### src/rtl/smash_pkg.sv
// Flit encoding shared by smash_fifo users, the NI and the router output stage.
package smash_pkg;

  localparam int FLIT_TYPE_W = 2;

  typedef enum logic [FLIT_TYPE_W-1:0] {
    FLIT_BODY   = 2'b00,
    FLIT_HEAD   = 2'b01,
    FLIT_TAIL   = 2'b10,
    FLIT_SINGLE = 2'b11
  } flit_t;

  typedef enum logic {
    ST_IDLE   = 1'b0,
    ST_LOCKED = 1'b1
  } arb_state_t;

  // Callers pass data[DATA_SIZE-1 -: FLIT_TYPE_W]; this keeps the helper width-independent.
  function automatic flit_t flit_type(input logic [FLIT_TYPE_W-1:0] type_bits);
    return flit_t'(type_bits);
  endfunction

endpackage

### src/rtl/smash_rr_arbiter.sv
// Combinational rotate-priority pick: first request after last_i, wrapping modulo N.
module smash_rr_arbiter #(
  parameter int N = 4,
  localparam int IW = $clog2(N)
) (
  input  logic [N-1:0]  req_i,
  input  logic [IW-1:0] last_i,
  output logic [N-1:0]  gnt_o,
  output logic [IW-1:0] idx_o
);

  logic          found;
  logic [IW-1:0] cand;

  always_comb begin
    gnt_o = '0;
    idx_o = last_i;
    found = 1'b0;
    cand  = '0;
    for (int i = 1; i <= N; i++) begin
      cand = IW'((int'(last_i) + i) % N);
      if (!found && req_i[cand]) begin
        found       = 1'b1;
        gnt_o[cand] = 1'b1;
        idx_o       = cand;
      end
    end
  end

endmodule

### src/rtl/smash_out_arbiter.sv
// Router output stage: round-robin wormhole arbitration over FWFT FIFOs into a
// one-flit registered valid/ready output link.
module smash_out_arbiter
  import smash_pkg::*;
#(
  parameter int NUM_IN    = 4,
  parameter int DATA_SIZE = 32,
  localparam int IDX_W    = $clog2(NUM_IN)
) (
  input  logic                      i_clk,
  input  logic                      i_rst,
  input  logic [NUM_IN*DATA_SIZE-1:0] i_fifo_data,
  input  logic [NUM_IN-1:0]         i_fifo_empty,
  output logic [NUM_IN-1:0]         o_fifo_read,
  output logic [DATA_SIZE-1:0]      o_data,
  output logic                      o_valid,
  input  logic                      i_ready,
  output logic                      o_err,
  output logic [IDX_W-1:0]          o_grant,
  output logic                      o_locked
);

  arb_state_t           state_q, state_d;
  logic [IDX_W-1:0]     grant_q, grant_d;
  logic                 valid_q, valid_d;
  logic [DATA_SIZE-1:0] data_q, data_d;
  logic                 err_q, err_d;

  logic [DATA_SIZE-1:0] front [NUM_IN];
  flit_t                front_type [NUM_IN];
  logic [NUM_IN-1:0]    start_req, orphan, orphan_low;
  logic [NUM_IN-1:0]    rr_gnt;
  logic [IDX_W-1:0]     rr_idx;
  logic                 load;
  flit_t                sel_type;

  always_comb begin
    for (int k = 0; k < NUM_IN; k++) begin
      front[k]      = i_fifo_data[k*DATA_SIZE +: DATA_SIZE];
      front_type[k] = flit_type(front[k][DATA_SIZE-1 -: FLIT_TYPE_W]);
      start_req[k]  = !i_fifo_empty[k] &&
                      (front_type[k] == FLIT_HEAD || front_type[k] == FLIT_SINGLE);
      orphan[k]     = !i_fifo_empty[k] &&
                      (front_type[k] == FLIT_BODY || front_type[k] == FLIT_TAIL);
    end
  end

  // Isolate the lowest set bit so only one orphan is discarded per cycle.
  assign orphan_low = orphan & (~orphan + {{(NUM_IN-1){1'b0}}, 1'b1});
  assign load       = !valid_q || i_ready;

  smash_rr_arbiter #(.N(NUM_IN)) u_rr (
    .req_i  (start_req),
    .last_i (grant_q),
    .gnt_o  (rr_gnt),
    .idx_o  (rr_idx)
  );

  always_comb begin
    state_d     = state_q;
    grant_d     = grant_q;
    valid_d     = valid_q && !i_ready;
    data_d      = data_q;
    err_d       = 1'b0;
    o_fifo_read = '0;
    sel_type    = FLIT_BODY;
    case (state_q)
      ST_IDLE: begin
        sel_type = front_type[rr_idx];
        if (|start_req) begin
          if (load) begin
            o_fifo_read = rr_gnt;
            data_d      = front[rr_idx];
            valid_d     = 1'b1;
            grant_d     = rr_idx;
            if (sel_type == FLIT_HEAD) state_d = ST_LOCKED;
          end
        end else if (|orphan) begin
          o_fifo_read = orphan_low;
          err_d       = 1'b1;
        end
      end
      ST_LOCKED: begin
        sel_type = front_type[grant_q];
        if (load && !i_fifo_empty[grant_q]) begin
          o_fifo_read[grant_q] = 1'b1;
          data_d               = front[grant_q];
          valid_d              = 1'b1;
          if (sel_type == FLIT_TAIL) state_d = ST_IDLE;
          if (sel_type == FLIT_HEAD || sel_type == FLIT_SINGLE) err_d = 1'b1;
        end
      end
      default: state_d = ST_IDLE;
    endcase
    if (i_rst) o_fifo_read = '0;
  end

  always_ff @(posedge i_clk) begin
    if (i_rst) begin
      state_q <= ST_IDLE;
      grant_q <= IDX_W'(NUM_IN - 1);
      valid_q <= 1'b0;
      data_q  <= '0;
      err_q   <= 1'b0;
    end else begin
      state_q <= state_d;
      grant_q <= grant_d;
      valid_q <= valid_d;
      data_q  <= data_d;
      err_q   <= err_d;
    end
  end

  assign o_data   = data_q;
  assign o_valid  = valid_q;
  assign o_err    = err_q;
  assign o_grant  = grant_q;
  assign o_locked = (state_q == ST_LOCKED);

endmodule

### config.mk
export PLATFORM = ihp-sg13g2
export DESIGN_NAME = smash_out_arbiter
export DESIGN_NICKNAME = d
export VERILOG_FILES = /design/src/rtl/smash_pkg.sv /design/src/rtl/smash_rr_arbiter.sv /design/src/rtl/smash_out_arbiter.sv
export SDC_FILE = /design/constraint.sdc
export NUM_CORES = 1
export LEC_CHECK = 0
export ABC_AREA = 1
export BUFFER_PORTS_ARGS = -buffer_cell sg13g2_buf_2
export CAP_MARGIN = 20
export CORE_ASPECT_RATIO = 1.1
export CORE_MARGIN = 35
export CORE_UTILIZATION = 40
export DETAILED_ROUTE_END_ITERATION = 10
export PLACE_DENSITY_LB_ADDON = 0.2
export RECOVER_POWER = 25
export SLEW_MARGIN = 20
export SYNTH_ARGS = -nofsm -noshare
export SYNTH_HDL_FRONTEND = slang
export SYNTH_HIERARCHICAL = 1
export SYNTH_SLANG_ARGS = --single-unit
### constraint.sdc
create_clock -name i_clk -period 2.07 [get_ports i_clk]
set_clock_uncertainty 0.15 [all_clocks]
set_input_delay 0.3105 -clock i_clk [delete_from_list [all_inputs] [get_ports i_clk]]
set_output_delay 0.3105 -clock i_clk [all_outputs]
set_load 0.005 [all_outputs]
==> results.json <==
{
  "drv_slew": 0,
  "num_rows": 42,
  "tns_ns": 0,
  "synth_seq_area_share_pct": 18.6,
  "p_leak_nw": 747,
  "grt_start_max_net_pins": 9,
  "path_buf_inv": 5,
  "hold_class": "register to register",
  "die_w_um": 219,
  "synthTopCellsByArea": "nand2_1, dfrbpq_1, nor2_1",
  "relSlewSlack_pct": 88.1,
  "clkLatencyLatePin_ns": 0.17,
  "utilization_pct": 51.5,
  "period_needed_ns": 1.96,
  "dp_hpwl_um": 26200,
  "synth_cell_types": 27,
  "critPathSlowestCell": "dfrbpq_2",
  "final_antenna_net_count": 0,
  "timing_worst_slew_pin_value_ns": 0.297,
  "io_pins": 176,
  "finalCritPeriodShare_pct": 94.7,
  "path_cells": "buf_8 > inv_8 > nand2_1 > nand2_2 > nand2_2 > buf_1 > nand3_1 > buf_1 > nand2_1 > nand2_1 > nand3_1 > nand4_1 > nand2_1 > nor2_1 > nor2_1 > buf_2",
  "max_stage_delay_ns": 0.20,
  "wl_per_cell_um": 24.7,
  "io_buffers": 175,
  "taps": 0,
  "syn_area_um2": 9740,
  "routed_wl_um": 30600,
  "cp.required_ns": 1.61,
  "synth_flop_cell": "dfrbpq_1",
  "vdd_drop_max_v": 0.0193,
  "maxCapViolations": 0,
  "path_clk_slew_ns": 0.03,
  "cts_tree": "built",
  "status": "complete, no violations",
  "drc": 0,
  "stdcell_area_um2": 12100,
  "cpLargestDelayFamily": "simple AND/OR/NAND/NOR gates",
  "most-common-layout-cells": "nand2_1, buf_2, nor2_1",
  "layout_commonest_cell": "nand2_1",
  "crit_fanout": 8,
  "vias": 6413,
  "grt_pass1_wl_um": 45700,
  "yosysWarningCount": 4,
  "regArea_um2": 1820,
  "place_ws_ns": 0.0320,
  "syn-mean-instance-area_um2": 10.1,
  "finalWorstSetupSlack_ns": 0.111,
  "syn_inst": 962,
  "globalplace.congestion": 0.545,
  "cts_buffers": 9,
  "layout.nets": 1376,
  "first_global_vias": 6548,
  "finalHoldViolations": 0,
  "drv_fanout": 0,
  "yosysTopAreaCellShare_pct": 20.4,
  "ys_ff_latch": 37,
  "crit_path_end_kind": "primary output",
  "cts_hold_buf": 0,
  "grt.overflow.total": 0,
  "coreArea_um2": 23500,
  "dieArea_um2": 51100,
  "first_pass_iters": 4,
  "clk_path_buf_depth": 2,
  "die-height_um": 234,
  "cts-root-buf": "buf_8",
  "drive_above_1_share_pct": 24.1,
  "antenna_found_initial": 0,
  "setup_viol": 0,
  "htree_levels": 3,
  "clock_sinks": 37,
  "crit_path_frequent_cell": "nand2_1",
  "start_util_pct": 41.3,
  "rsz0062_at_grt": "true",
  "arrival_ns": 1.50,
  "fmax_mhz": 510,
  "drtIter0Drc": 328,
  "placed_cell_area_um2": 11900,
  "antenna_cells": 0,
  "grtUsageTotal_pct": 7.81,
  "start_kind": "register",
  "path_class": "register to primary output",
  "area.growth.synth_to_final_pct": 24.6,
  "synth_area_leader_cell": "nand2_1",
  "powerDensity_nw_per_um2": 603,
  "vias_per_cell": 5.16,
  "nFillCells": 1598,
  "multi_input_area_um2": 6650
}
==> area by class of cell <==
cell class,instances,share of cell area (%)
clock inverter,3,0.135
multi-input combinational,781,54.8
timing repair buffer,293,22.0
inverter,82,4.13
clock buffer,9,1.75
tie,37,2.21
sequential,37,15.0
==> repair_timing <==
| action | 4_1_cts | 5_1_grt |
|---|---|---|
| setup buffers | 0 | 4 |
| endpoints found under the setup margin | 0 | 26 |
| hold endpoints to repair | 0 | 0 |
| gates resized for setup | 0 | 11 |
==> flip-flops by register name, summed over array words and instances (netlist names) <==
register / cells
o_data: 32
o_err: 1
o_valid: 1
o_locked: 1
o_grant: 2
==> synthesized netlist by cell type (10+ instances only) <==
master and number:
nand2_2 43, nand3_1 84, inv_1 72, buf_2 21, buf_1 24, a21oi_1 69, nand2_1 274, nor2b_2 30
nand3b_1 30, nor2b_1 11, nor2_2 10, nand2b_1 62, dfrbpq_1 37, nor2_1 153
==> worst paths after layout <==
| path | end | slack [ns] | cells after the start | startpoint |
|---|---|---|---|---|
| worst max-delay path | o_fifo_read[0] | 0.11 | 16 | o_grant[0]$_SDFFE_PP1P_ |
| worst min-delay path | o_data[18]$_SDFFE_PP0P_ | 0.23 | 4 | o_data[18]$_SDFFE_PP0P_ |
| worst max register to register | o_data[16]$_SDFFE_PP0P_ | 0.16 | 18 | o_grant[0]$_SDFFE_PP1P_ |
| worst min register to register | o_data[18]$_SDFFE_PP0P_ | 0.23 | 4 | o_data[18]$_SDFFE_PP0P_ |
==> cells by family (layout without fill, tap and decap cells) <==
| kind of cell | count (synthesis) | after routing | share of synthesized area, % |
|---|---|---|---|
| buf+inv | 143 | 387 | 13.1 |
| flops | 37 | 37 | 18.6 |
| simple gates | 705 | 705 | 61.1 |
| other cells | 1 | 37 | 0.0745 |
| compound gates | 75 | 75 | 7.01 |
| xor+xnor | 1 | 1 | 0.149 |
==> metal layers <==
layer	global-route usage, %	vias to the layer above	routed length (µm)
Metal5	0	-	0
Metal3	12.4	150	13500
Metal2	19.4	2746	16000
Metal1	-	3517	-
Metal4	0.126	0	1130
==> where the power goes <==
part,total [mW],switching [mW],internal (mW)
Sequential,1.51,0.107,1.40
Combinational,5.26,2.79,2.47
Clock,0.550,0.225,0.324
Total,7.32,3.12,4.20
==> worst reg2reg max path: cells and delay by family (launching register included) <==
family	cells	stage delay (ns)
buffers and inverters	6	0.55
AND/OR/NAND/NOR	10	0.73
AO/OA/AOI/OAI	1	0.06
XOR/XNOR	1	0.12
flip-flops	1	0.19
==> stage by stage <==
stage | instances | power, mW | hold slack, ns
6_report | 1242 | 7.32 | 0.232
5_1_grt | 1242 | 8.03 | 0.234
4_1_cts | 1238 | 7.37 | 0.232
3_5_place_dp | 1226 | 6.80 | 0.226
3_3_place_gp | 1226 | 6.75 | 0.218
2_1_floorplan | 998 | 5.13 | 0.206
(Power assumes the default switching activity.)
